**src/rtl/alu_32b_seq.sv**
```systemverilog
`default_nettype none
// ============================================================================
// alu_32b_seq : registered 32-bit ALU stage with a sequential shift-add multiplier
// Revision    : 1.0
// ============================================================================

module alu_32b_units #(
    parameter int WIDTH = 32
) (
    input  logic [WIDTH-1:0] a,
    input  logic [WIDTH-1:0] b,
    input  logic [2:0]       op,
    output logic [WIDTH-1:0] res,
    output logic             ovf
);
    localparam logic [2:0] OP_ADD = 3'b000;
    localparam logic [2:0] OP_XOR = 3'b001;
    localparam logic [2:0] OP_SUB = 3'b010;
    localparam logic [2:0] OP_SLT = 3'b100;
    localparam logic [2:0] OP_NOR = 3'b101;
    localparam logic [2:0] OP_AND = 3'b110;
    localparam logic [2:0] OP_OR  = 3'b111;

    logic [WIDTH-1:0] sum;
    logic [WIDTH-1:0] diff;
    logic             sum_ovf;
    logic             diff_ovf;
    logic             lt;

    assign sum      = a + b;
    assign diff     = a + ~b + {{(WIDTH-1){1'b0}}, 1'b1};
    assign sum_ovf  = (a[WIDTH-1] == b[WIDTH-1]) && (sum[WIDTH-1] != a[WIDTH-1]);
    assign diff_ovf = (a[WIDTH-1] != b[WIDTH-1]) && (diff[WIDTH-1] != a[WIDTH-1]);
    assign lt       = $signed(a) < $signed(b);

    always_comb begin
        res = '0;
        ovf = 1'b0;
        case (op)
            OP_ADD: begin
                res = sum;
                ovf = sum_ovf;
            end
            OP_SUB: begin
                res = diff;
                ovf = diff_ovf;
            end
            OP_XOR: res = a ^ b;
            OP_SLT: res = {{(WIDTH-1){1'b0}}, lt};
            OP_NOR: res = ~(a | b);
            OP_AND: res = a & b;
            OP_OR:  res = a | b;
            default: res = '0;
        endcase
    end
endmodule

module alu_32b_seq #(
    parameter int WIDTH = 32
) (
    input  logic             clk,
    input  logic             reset,
    input  logic             start,
    input  logic [2:0]       alu_op,
    input  logic [WIDTH-1:0] i0,
    input  logic [WIDTH-1:0] i1,
    output logic [WIDTH-1:0] result,
    output logic [WIDTH-1:0] result_hi,
    output logic             zero,
    output logic             overflow,
    output logic             busy,
    output logic             done
);
    localparam int         CW      = $clog2(WIDTH) + 1;
    localparam logic [2:0] OP_MULT = 3'b011;

    typedef enum logic [0:0] {
        IDLE = 1'b0,
        MUL  = 1'b1
    } state_t;

    state_t state;
    state_t state_next;

    logic [CW-1:0]      count;
    logic [WIDTH-1:0]   mcand;
    logic [2*WIDTH:0]   prod;
    logic [WIDTH:0]     partial;
    logic [2*WIDTH:0]   prod_step;
    logic               last_iter;
    logic               accept;
    logic [WIDTH-1:0]   unit_res;
    logic               unit_ovf;

    alu_32b_units #(.WIDTH(WIDTH)) u_units (
        .a   (i0),
        .b   (i1),
        .op  (alu_op),
        .res (unit_res),
        .ovf (unit_ovf)
    );

    // One shift-add step: conditional add into the upper half (carry kept in
    // the extra top bit), then shift the whole register right by one.
    assign partial   = prod[2*WIDTH:WIDTH] + (prod[0] ? {1'b0, mcand} : '0);
    assign prod_step = {1'b0, partial, prod[WIDTH-1:1]};
    assign last_iter = (count == CW'(WIDTH - 1));
    assign accept    = (state == IDLE) && start;
    assign busy      = (state == MUL);

    always_ff @(posedge clk) begin
        if (reset) begin
            state <= IDLE;
        end else begin
            state <= state_next;
        end
    end

    always_comb begin
        state_next = state;
        case (state)
            IDLE: if (start && (alu_op == OP_MULT)) state_next = MUL;
            MUL:  if (last_iter) state_next = IDLE;
            default: state_next = IDLE;
        endcase
    end

    always_ff @(posedge clk) begin
        if (reset) begin
            result    <= '0;
            result_hi <= '0;
            zero      <= 1'b1;
            overflow  <= 1'b0;
            done      <= 1'b0;
            count     <= '0;
            mcand     <= '0;
            prod      <= '0;
        end else begin
            done <= 1'b0;
            if (accept) begin
                if (alu_op == OP_MULT) begin
                    mcand <= i0;
                    prod  <= {{(WIDTH+1){1'b0}}, i1};
                    count <= '0;
                end else begin
                    result   <= unit_res;
                    zero     <= (unit_res == '0);
                    overflow <= unit_ovf;
                    done     <= 1'b1;
                end
            end else if (state == MUL) begin
                prod  <= prod_step;
                count <= count + CW'(1);
                if (last_iter) begin
                    result    <= prod_step[WIDTH-1:0];
                    result_hi <= prod_step[2*WIDTH-1:WIDTH];
                    zero      <= (prod_step[WIDTH-1:0] == '0);
                    overflow  <= 1'b0;
                    done      <= 1'b1;
                    count     <= '0;
                end
            end
        end
    end
endmodule
`default_nettype wire
```
**config.mk**
```make
export PLATFORM = asap7
export DESIGN_NAME = alu_32b_seq
export DESIGN_NICKNAME = d
export VERILOG_FILES = /design/src/rtl/alu_32b_seq.sv
export SDC_FILE = /design/constraint.sdc
export NUM_CORES = 1
export LEC_CHECK = 0
export BUFFER_PORTS_ARGS = -buffer_cell BUFx4_ASAP7_75t_R
export CAP_MARGIN = 20
export CORE_MARGIN = 1
export CORE_UTILIZATION = 35
export CORNER = TC
export CTS_BUF_LIST = BUFx8_ASAP7_75t_R
export DETAILED_ROUTE_END_ITERATION = 8
export PLACE_DENSITY = 0.59
export SLEW_MARGIN = 20
export SYNTH_ARGS = -nofsm -noshare
export SYNTH_HDL_FRONTEND = slang
export SYNTH_SLANG_ARGS = --single-unit
export TNS_END_PERCENT = 1
```
**constraint.sdc**
```tcl
# times in ps, capacitances in fF
create_clock -name clk -period 788 [get_ports clk]
set_input_delay 39.4 -clock clk [delete_from_list [all_inputs] [get_ports clk]]
set_output_delay 39.4 -clock clk [all_outputs]
set_load 2 [all_outputs]
```
==> summary.txt, run 1 <==
Power and ir drop
  • Logic pwr share: between 30% and 40%
  • Worst IR drop on VDD: 1530 uV
  • Static leakage: about 240 nW
  • Power share of the sequential group: a little under two fifths
  • Switching Fraction: 34.3%
  • P_int: ~480 uW
  • Switching power: approximately 250 uW
  • Cell Pwr Density: ~2800 nW/um^2
  • Design Power: between 700 and 800 uW
  • Clock share of power: ~27%

Detailed routing
  • Final ANT Viol Nets: 0
  • Detailed Route WL: 7110 um
  • 1st-pass router iterations: 4
  • Initial DRC Count: about 630
  • DR vias: slightly above 20000
  • WL/cell: 3.03 um
  • Vias per cell: 8.61
  • DRC viols: 0

Logic synthesis
  • Async SR Flop Fraction: 0%
  • Ys flop type: DFFHQNx1
  • Simple-gate share of the synthesized area: between 20% and 30%
  • Adder-cell share of the synthesized area: under 10%
  • Cells after Synth: between 2000 and 2500
  • Unique masters post-synth: 52
  • Yosys reg bits: 170
  • Complex-gate fraction of the synthesized area: 33.9%
  • XOR/XNOR Fraction of Synth Area: a little over a tenth
  • Syn Area/Cell: around 0.12 um^2
  • Post-synth design cell area: roughly 250 um^2
  • Syn. warnings: 1
  • Largest family of logic cells by synthesized area: compound AO/OA/AOI/OAI gates
  • Syn nets: ~2200
  • Sequential-to-total area share from yosys stat: 20.0%

Worst setup path
  • Crit path capture type: flop
  • Setup CP Type: flop to flop
  • Reg2reg start: prod[0]$_SDFFE_PP0P_
  • Worst path required time: between 800 and 900 ps
  • Crit path launch type: flop
  • Worst Setup SP: prod[0]$_SDFFE_PP0P_
  • CP Max Fanout: 25
  • CP arrival: 646 ps
  • Reg2Reg Setup Slack: between 200 and 250 ps

Finish
  • Share of layout cells above drive strength 1: a little over two fifths
  • Post-Layout Inst Area: 262 um^2
  • # diodes: 0
  • Fin nets: between 2000 and 2500
  • Finished Layout Cells: 2346
  • Most common cell after layout, fill and taps aside: INVx1
  • Number of fill cells: between 3000 and 4000
  • Commonest non-fill, non-tap cells in the layout: 172 x INVx1, 168 x DFFHQNx1, 165 x AO21x1, 137 x BUFx4, 135 x AND2x2
  • Synth-to-layout area growth: 5.74%

STA
  • Final min period: 583 ps
  • Setup_tns: 0 ps
  • Final Hold Fails: 0
  • Fmax: 1710 MHz
  • Slew @ Worst Pin: 242 ps
  • Final setup fails: 0
  • Unrepaired setup endpoints after global routing: false
  • Slew HR: about a quarter
  • Max Slew Vio Count: 0
  • Hold_ws: between 15 and 20 ps
  • Worst Skew: ~6.4 ps
  • Crit share post-route: around three quarters

GRT
  • Vias in the first global route: 17324
  • First-pass GRT wire length: slightly above 10000 um
  • Total track usage: 10.1%
  • Largest net degree at the start of global routing: 90
  • Overall overflow remaining after global route: 0

Clock tree
  • Clk slew on worst S/H paths: 19 ps
  • Clock sink count: between 150 and 200
  • Max Buffers Root-to-Sink: 2
  • Clk root buf: BUFx8
  • CTS tree: done
  • Resize count post-CTS: 0
  • Post CTS Setup Buffer Count: 0
  • Later-pin clock latency in the skew report: ~70 ps
  • Cts bufs inserted: 17
  • Number of buffers inserted by hold repair at cts: 0
  • CTS H-tree depth: 4

Die
  • Die Y: about 29 um
  • Row Count: ~100
  • Num ports: between 100 and 150
  • Die ar.: slightly above 800 um^2
  • Initial Utilization: 35.2%
  • Horiz. Die Dim: between 20 and 30 um
  • Core region area: between 700 and 800 um^2

Worst hold path
  • Min-Delay Startpoint: i0[21]
  • Hold WC Path Type: input pin to flop

Placed design
  • Routability Congestion: around 0.62
  • Dpl cell area: roughly 260 um^2
  • IO buf count: roughly 140
  • DP HPWL: between 5000 and 6000 um
  • Inst Count DP: between 2000 and 2500

Flow run
  • # Max-Cap Violations: 0

Outcome
  • Status: completed
## cells by family (layout without fill, tap and decap cells)
logic type      after synthesis  count (layout)
flops                       170             170
compound gates              701             701
simple gates                651             651
fa+ha+maj                    55              55
buf+inv                     346             359
xor+xnor                    164             164
## cell usage after synthesis (all sizes together), types with 67 or more instances
master	instances	area share (%)
DFFHQN	170	20
OA21	116	4.8
AO21	166	5.9
BUF	173	5.7
AND2	136	4.8
NAND2	126	4.4
OA211	126	5.9
OR3	67	2.4
INV	173	3.1
NOR2	128	4.5
XNOR2	108	7.0
OR2	70	2.5
## routing by layer
| metal | track usage, % | wire (um) | share of wire, % |
|---|---|---|---|
| M2 | 23.9 | 2720 | 38 |
| M3 | 20.5 | 3490 | 49 |
| M4 | 1.96 | 637 | 9.0 |
| M5 | 2.86 | 266 | 3.7 |
| M6 | 0 | 0 | 0 |
| M7 | 0 | 0 | 0 |
## path summary, 6_finish.rpt
kind | to | cells past startpoint
max | prod[59]$_SDFFE_PP0P_ | 14
min | mcand[21]$_SDFFE_PP0P_ | 2
max reg2reg | prod[59]$_SDFFE_PP0P_ | 14
min reg2reg | count[5]$_SDFFE_PP0P_ | 2
## worst max-delay path: stages, from the launching register on
cell,delay [ps]
DFFHQNx2,104
NOR2x1,38
FAx1,62
OR2x2,38
MAJx2,23
OA22x2,24
AO21x1,25
AO21x1,26
AO22x1,32
AOI211x1,28
OR5x1,53
NAND2x1,23
OA22x2,31
XNOR2x2,37
AO32x1,29
## metrics by stage
stage | setup WS [ps] | utilization (%)
2_1_floorplan | 54.8 | -
3_3_place_gp | 176 | 36.5
3_5_place_dp | 175 | 36.5
4_1_cts | 205 | 37.3
5_1_grt | 181 | 37.3
6_report | 205 | 37.3
## sequential cells by signal, summed over array words and instances (netlist names)
name       flops
busy           1
done           1
prod          64
result        32
overflow       1
mcand         32
result_hi     32
zero           1
count          6
## area by class of cell
type	instances	area [um^2]	area share, %
clock buffer	20	3.50	1.34
clock inverter	12	1.92	0.735
inverter	173	7.61	2.91
multi-input combinational	1571	177	67.4
sequential	170	49.6	18.9
tap	246	7.17	2.74
timing repair buffer	154	15.6	5.95
## power by group through the flow
stage | clock network (mW) | logic [mW] | registers [mW]
3_5_place_dp | 0 | 0.257 | 0.288
3_3_place_gp | 0 | 0.255 | 0.288
6_report | 0.197 | 0.259 | 0.278
4_1_cts | 0.200 | 0.257 | 0.279
5_1_grt | 0.208 | 0.269 | 0.279
2_1_floorplan | 0 | 0.216 | 0.285
Note: power is estimated with default switching activity, not from simulation.
==> inputs of run 2 (changes only) <==
- PLACE_DENSITY: 0.59 -> 0.61
- clock period: 788 -> 530 ps (I/O delays scaled with it)
==> summary.txt, run 2 (synthesis results as in run 1) <==
GRT
  • First-pass GRT wire length: 10200 um (was 10300 um)
  • Overall overflow remaining after global route: 0 (unchanged)
  • Total track usage: 9.88% (was 10.1%)
  • Largest net degree at the start of global routing: 66 (was 90)
  • Vias in the first global route: 17603 (was 17324)

Clock tree
  • Later-pin clock latency in the skew report: 66 ps (was 70 ps)
  • Number of buffers inserted by hold repair at cts: 0 (unchanged)
  • CTS H-tree depth: 4 (unchanged)
  • Max Buffers Root-to-Sink: 2 (unchanged)
  • Clk root buf: BUFx8 (unchanged)
  • Clk slew on worst S/H paths: 19 ps (about the same)
  • Post CTS Setup Buffer Count: 0 (unchanged)
  • Clock sink count: 170 (unchanged)
  • Resize count post-CTS: 0 (unchanged)
  • Cts bufs inserted: 17 (unchanged)
  • CTS tree: done (unchanged)

Worst setup path
  • R2R cell count: 16 (was 14)
  • CP arrival: 552 ps (was 646 ps)
  • Reg2reg start: prod[0]$_SDFFE_PP0P_ (unchanged)
  • Worst Setup SP: prod[0]$_SDFFE_PP0P_ (unchanged)
  • Max stage delay cell, worst path: DFFHQNx2 (unchanged)
  • Critical path buffers and inverters: 2 (was 0)
  • Critical path, cell by cell: OR3x1 -> INVx2 -> FAx1 -> BUFx3 -> OAI21x1 -> AOI22x1 -> OA22x2 -> AO21x1 -> AO21x1 -> AO22x2 -> AOI211x1 -> OR5x1 -> NAND2x1 -> OA22x2 -> XNOR2x2 -> AO32x1 (was NOR2x1 -> FAx1 -> OR2x2 -> MAJx2 -> OA22x2 -> AO21x1 -> AO21x1 -> AO22x1 -> AOI211x1 -> OR5x1 -> NAND2x1 -> OA22x2 -> XNOR2x2 -> AO32x1)
  • Setup CP Type: flop to flop (unchanged)
  • Worst reg2reg path endpoint: prod[59]$_SDFFE_PP0P_ (unchanged)
  • Worst path top cell family by delay: compound AO/OA/AOI/OAI gates (unchanged)
  • Crit path launch type: flop (unchanged)
  • Crit path capture type: flop (unchanged)
  • Slowest Stage Delay on Critical Path: 68 ps (was 104 ps)
  • Worst path required time: 589 ps (was 851 ps)
  • CP Max Fanout: 4 (was 25)
  • Reg2Reg Setup Slack: 37 ps (was 205 ps)

Finish
  • Most flop-heavy register: prod (unchanged)
  • Max reg flops: 64 (unchanged)
  • Share of layout cells above drive strength 1: 44.3% (was 43.4%)
  • Fin nets: 2194 (was 2160)
  • Synth-to-layout area growth: 6.77% (was 5.74%)
  • # diodes: 0 (unchanged)
  • Commonest non-fill, non-tap cells in the layout: 173 x INVx1, 168 x DFFHQNx1, 165 x AO21x1, 137 x BUFx4, 135 x AND2x2 (was 172 x INVx1, 168 x DFFHQNx1, 165 x AO21x1, 137 x BUFx4, 135 x AND2x2)
  • Finished Core Util: 37.6% (was 37.3%)
  • Post-Layout Inst Area: 264 um^2 (was 262 um^2)
  • Most common cell after layout, fill and taps aside: INVx1 (unchanged)
  • Finished Layout Cells: 2380 (was 2346)

Placed design
  • DP HPWL: 5460 um (was 5420 um)
  • Pre-CTS setup slack: 4.19 ps (was 175 ps)
  • Dpl cell area: 260 um^2 (was 257 um^2)
  • Inst Count DP: 2348 (was 2314)
  • Routability Congestion: 0.615 (was 0.622)
  • IO buf count: 137 (unchanged)

Die
  • Num ports: 138 (unchanged)
  • Core region area: 703 um^2 (unchanged)
  • Die ar.: 818 um^2 (unchanged)
  • Die Y: 28.6 um (unchanged)
  • Row Count: 98 (unchanged)
  • Initial Utilization: 35.2% (unchanged)
  • Horiz. Die Dim: 28.6 um (unchanged)

Detailed routing
  • DR vias: 20119 (was 20202)
  • Initial DRC Count: 524 (was 625)
  • M4 wire len: 822 um (was 637 um)
  • 1st-pass router iterations: 4 (unchanged)
  • DR WL M3: 3330 um (was 3490 um)
  • Vias per cell: 8.45 (was 8.61)
  • Final ANT Viol Nets: 0 (unchanged)
  • DRC viols: 0 (unchanged)
  • WL/cell: 2.93 um (was 3.03 um)
  • Routed M2 length: 2650 um (was 2720 um)
  • Detailed Route WL: 6960 um (was 7110 um)

STA
  • Slew HR: 30.6% (was 24.5%)
  • Final Hold Fails: 0 (unchanged)
  • Final setup fails: 0 (unchanged)
  • Unrepaired setup endpoints after global routing: false (unchanged)
  • Setup_tns: 0 ps (unchanged)
  • Final min period: 493 ps (was 583 ps)
  • Crit share post-route: 93.0% (was 74.0%)
  • Hold_ws: 7.67 ps (was 18.0 ps)
  • Setup ws final: 37.0 ps (was 205 ps)
  • Fmax: 2030 MHz (was 1710 MHz)
  • Worst Skew: 5.31 ps (was 6.37 ps)
  • Slew @ Worst Pin: 222 ps (was 242 ps)
  • Max Slew Vio Count: 0 (unchanged)

Flow run
  • # Max-Cap Violations: 0 (unchanged)

Power and ir drop
  • Clock share of power: 25.6% (was 26.8%)
  • Switching Fraction: 33.9% (was 34.3%)
  • Switching power: 366 uW (was 252 uW)
  • Logic pwr share: 36.0% (was 35.3%)
  • Power share of the sequential group: 38.4% (was 37.9%)
  • Cell Pwr Density: 4080 nW/um^2 (was 2810 nW/um^2)
  • Design Power: 1.08 mW (was 735 uW)
  • P_int: 713 uW (was 482 uW)
  • Static leakage: 242 nW (was 236 nW)
  • Worst IR drop on VDD: 1840 uV (was 1530 uV)

Outcome
  • Status: completed (unchanged)

Worst hold path
  • Hold WC Path Type: input pin to flop (unchanged)
  • Hold-critical path depth: 2 (unchanged)
  • Min-Delay Startpoint: i0[30] (was i0[21])
  • WHS Endpoint: mcand[30]$_SDFFE_PP0P_ (was mcand[21]$_SDFFE_PP0P_)
[run 2: cell type report]
class | count | area (um^2)
inverter | 173 | 7.63
fill | 3452 | 438
timing repair buffer | 188 | 19.0
sequential | 170 | 49.6
multi-input combinational | 1571 | 177
tap | 246 | 7.17
clock buffer | 19 | 3.32
clock inverter | 13 | 1.17
[run 2: routing by layer]
metal,vias up,part of all wire [%],track usage [%]
M2,11030,38,23.5
M4,140,12,2.86
M3,1455,48,19.7
M7,-,0,0
M6,0,0,0
M5,6,2.4,1.92
M1,7488,-,-
[run 2: how the worst max path moves through the flow]
stage                                       endpoint  slack, ps  cells after the start
after floorplan           result_hi[17]$_SDFFE_PP0P_        -82                     22
after global placement             zero$_SDFFE_PP1P_          4                     15
after detailed placement           zero$_SDFFE_PP1P_          4                     15
after CTS                      prod[59]$_SDFFE_PP0P_         36                     16
after global routing           prod[59]$_SDFFE_PP0P_         18                     16
final                          prod[59]$_SDFFE_PP0P_         37                     16
[run 2: power groups by stage]
stage / logic [mW] / registers, mW / clock network (mW)
global route: 0.403 / 0.415 / 0.290
finish: 0.389 / 0.415 / 0.276
detailed placement: 0.385 / 0.429 / 0
floorplan: 0.325 / 0.423 / 0
global placement: 0.384 / 0.429 / 0
CTS: 0.386 / 0.415 / 0.279
==> inputs of run 3 (changes only) <==
- CTS_BUF_LIST: BUFx8_ASAP7_75t_R -> BUFx2_ASAP7_75t_R
- SYNTH_HIERARCHICAL: not set -> 1
- SYNTH_MINIMUM_KEEP_SIZE: not set -> 0
==> summary.txt, run 3 <==
Outcome
  • Status: completed (unchanged)

STA
  • Crit share post-route: 94.6% (was 93.0%)
  • Worst Skew: 11.3 ps (was 5.31 ps)
  • Fmax: 1990 MHz (was 2030 MHz)
  • Hold_ws: 10.6 ps (was 7.67 ps)
  • Slew @ Worst Pin: 182 ps (was 222 ps)
  • Unrepaired setup endpoints after global routing: false (unchanged)
  • Setup_tns: 0 ps (unchanged)
  • Final setup fails: 0 (unchanged)
  • Final Hold Fails: 0 (unchanged)
  • Max Slew Vio Count: 0 (unchanged)
  • Slew HR: 43.1% (was 30.6%)
  • Final min period: 501 ps (was 493 ps)

Detailed routing
  • Vias per cell: 8.40 (was 8.45)
  • 1st-pass router iterations: 7 (was 4)
  • WL/cell: 2.97 um (was 2.93 um)
  • Detailed Route WL: 8140 um (was 6960 um)
  • DRC viols: 0 (unchanged)
  • DR vias: 23028 (was 20119)
  • DR WL M3: 4070 um (was 3330 um)
  • Final ANT Viol Nets: 0 (unchanged)
  • M4 wire len: 804 um (was 822 um)
  • Routed M2 length: 2930 um (was 2650 um)
  • Initial DRC Count: 676 (was 524)

Worst setup path
  • Worst path required time: 605 ps (was 589 ps)
  • Setup CP Type: flop to flop (unchanged)
  • CP Max Fanout: 5 (was 4)
  • Crit path capture type: flop (unchanged)
  • Crit path launch type: flop (unchanged)
  • CP arrival: 577 ps (was 552 ps)

Clock tree
  • CTS H-tree depth: 4 (unchanged)
  • Post CTS Setup Buffer Count: 0 (unchanged)
  • Resize count post-CTS: 0 (unchanged)
  • Number of buffers inserted by hold repair at cts: 75 (was 0)
  • Clk root buf: BUFx2 (was BUFx8)
  • CTS tree: done (unchanged)
  • Max Buffers Root-to-Sink: 2 (unchanged)
  • Clock sink count: 170 (unchanged)
  • Clk slew on worst S/H paths: 49 ps (was 19 ps)
  • Cts bufs inserted: 17 (unchanged)
  • Later-pin clock latency in the skew report: 97 ps (was 66 ps)

Power and ir drop
  • Cell Pwr Density: 3650 nW/um^2 (was 4080 nW/um^2)
  • Worst IR drop on VDD: 2120 uV (was 1840 uV)
  • Static leakage: 270 nW (was 242 nW)

GRT
  • First-pass GRT wire length: 11700 um (was 10200 um)
  • Total track usage: 10.9% (was 9.88%)
  • Overall overflow remaining after global route: 0 (unchanged)
  • Vias in the first global route: 19986 (was 17603)
  • Largest net degree at the start of global routing: 104 (was 66)

Logic synthesis
  • Post-synth design cell area: 263 um^2 (was 248 um^2)
  • Unique masters post-synth: 44 (was 52)
  • Top post-synthesis cells by area: DFFHQNx1 19%, AO21x1 6.3%, XNOR2x2 6.2% (was DFFHQNx1 20%, XNOR2x2 6.8%, OA211x2 5.9%)
  • Ys flop type: DFFHQNx1 (unchanged)
  • Syn. warnings: 33 (was 1)
  • Most frequent cell after synthesis: INVx1 (unchanged)
  • Cells after Synth: 2287 (was 2087)
  • Syn nets: 2360 (was 2160)
  • Syn Area/Cell: 0.115 um^2 (was 0.119 um^2)
  • Top cell type by total area after synthesis: DFFHQNx1 (unchanged)
  • Synth top cells by count: 202 x INVx1, 189 x AO21x1, 178 x NAND2x1, 174 x BUFx2, 170 x DFFHQNx1 (was 171 x INVx1, 170 x DFFHQNx1, 165 x AO21x1, 143 x BUFx2, 135 x AND2x2)
  • Yosys reg bits: 170 (unchanged)
  • Sequential-to-total area share from yosys stat: 18.9% (was 20.0%)
  • Yosys top cell area share: 18.9% (was 20.0%)
  • Async SR Flop Fraction: 0% (unchanged)

Die
  • Die ar.: 865 um^2 (was 818 um^2)
  • Initial Utilization: 35.2% (about the same)
  • Num ports: 138 (unchanged)
  • Core region area: 747 um^2 (was 703 um^2)
  • Row Count: 101 (was 98)
  • Die Y: 29.4 um (was 28.6 um)
  • Horiz. Die Dim: 29.4 um (was 28.6 um)

Placed design
  • DP HPWL: 6460 um (was 5460 um)
  • Routability Congestion: 0.654 (was 0.615)
  • IO buf count: 137 (unchanged)

Finish
  • Fin nets: 2548 (was 2194)
  • Share of layout cells above drive strength 1: 45.8% (was 44.3%)
  • Max reg flops: 64 (unchanged)
  • Number of fill cells: 3757 (was 3452)
  • # diodes: 0 (unchanged)
  • Most flop-heavy register: prod (unchanged)
  • Most common cell after layout, fill and taps aside: INVx1 (unchanged)
  • Synth-to-layout area growth: 11.4% (was 6.77%)
  • Commonest non-fill, non-tap cells in the layout: 201 x INVx1, 188 x AO21x1, 178 x NAND2x1, 169 x DFFHQNx1 (was 173 x INVx1, 168 x DFFHQNx1, 165 x AO21x1, 137 x BUFx4, 135 x AND2x2)

Worst hold path
  • Hold WC Path Type: input pin to flop (unchanged)

Flow run
  • # Max-Cap Violations: 0 (unchanged)
==> run 3: final timing paths <==
check / startpoint / to / slack, ps / depth (start not counted)
max: prod[0]$_SDFFE_PP0P_ / prod[63]$_SDFFE_PP0P_ / 29 / 11
min: i1[14] / prod[14]$_SDFFE_PP0P_ / 11 / 4
max reg2reg: prod[0]$_SDFFE_PP0P_ / prod[63]$_SDFFE_PP0P_ / 29 / 11
min reg2reg: result_hi[21]$_SDFFE_PP0P_ / result_hi[21]$_SDFFE_PP0P_ / 58 / 1
==> run 3: logic make-up after synthesis <==
group	after synthesis	share of synthesized area, %
flops	170	18.9
buf+inv	402	9.21
xor+xnor	161	9.85
simple gates	763	26.7
compound gates	718	31.7
fa+ha+maj	73	3.73
==> run 3: critical path, cell delays in order (launching register included) <==
cell and delay (ps):
DFFHQNx3 88, OR3x1 48, FAx1 39, INVx1 28
OA21x2 31, OR3x1 32, AO33x2 50, AO21x1 37
AO21x1 37, OA21x2 37, OA222x2 39, OAI21x1 14
==> run 3: stage by stage <==
step           cell area (um^2)  worst slack (ps)  power [mW]  utilization [%]  instances
2_1_floorplan               263           -0.0522       0.757                -       2287
3_5_place_dp                283             -24.8       0.864             37.8       2615
6_report                    293              28.6        1.07             39.2       2741
4_1_cts                     291              32.0        1.07             39.0       2722
5_1_grt                     293              18.4        1.10             39.2       2741
3_3_place_gp                283             -17.9       0.862             37.8       2615
==> run 3: cell type report <==
cell class              instances  area (um^2)  area share [%]
clock buffers                  17         1.24           0.423
clock inverters                15         2.06           0.702
inverters                     203         8.92            3.05
multi-input cells            1715          189            64.7
flip-flops and latches        170         49.6            16.9
well taps                     253         7.38            2.52
repair buffers                368         34.2            11.7
==> run 3: report_power, final <==
part | internal, mW | leakage (nW) | switching (mW)
Sequential | 0.395 | 37.7 | 0.0174
Combinational | 0.223 | 229 | 0.230
Clock | 0.0493 | 2.89 | 0.155
Total | 0.667 | 270 | 0.402
==> run 3: layer usage <==
metal | GRT usage (%) | vias to the layer above
M4 | 2.33 | 237
M5 | 3.27 | 4
M7 | 0 | -
M6 | 0 | 0
M2 | 24.3 | 12570
M1 | - | 8516
M3 | 23.0 | 1701
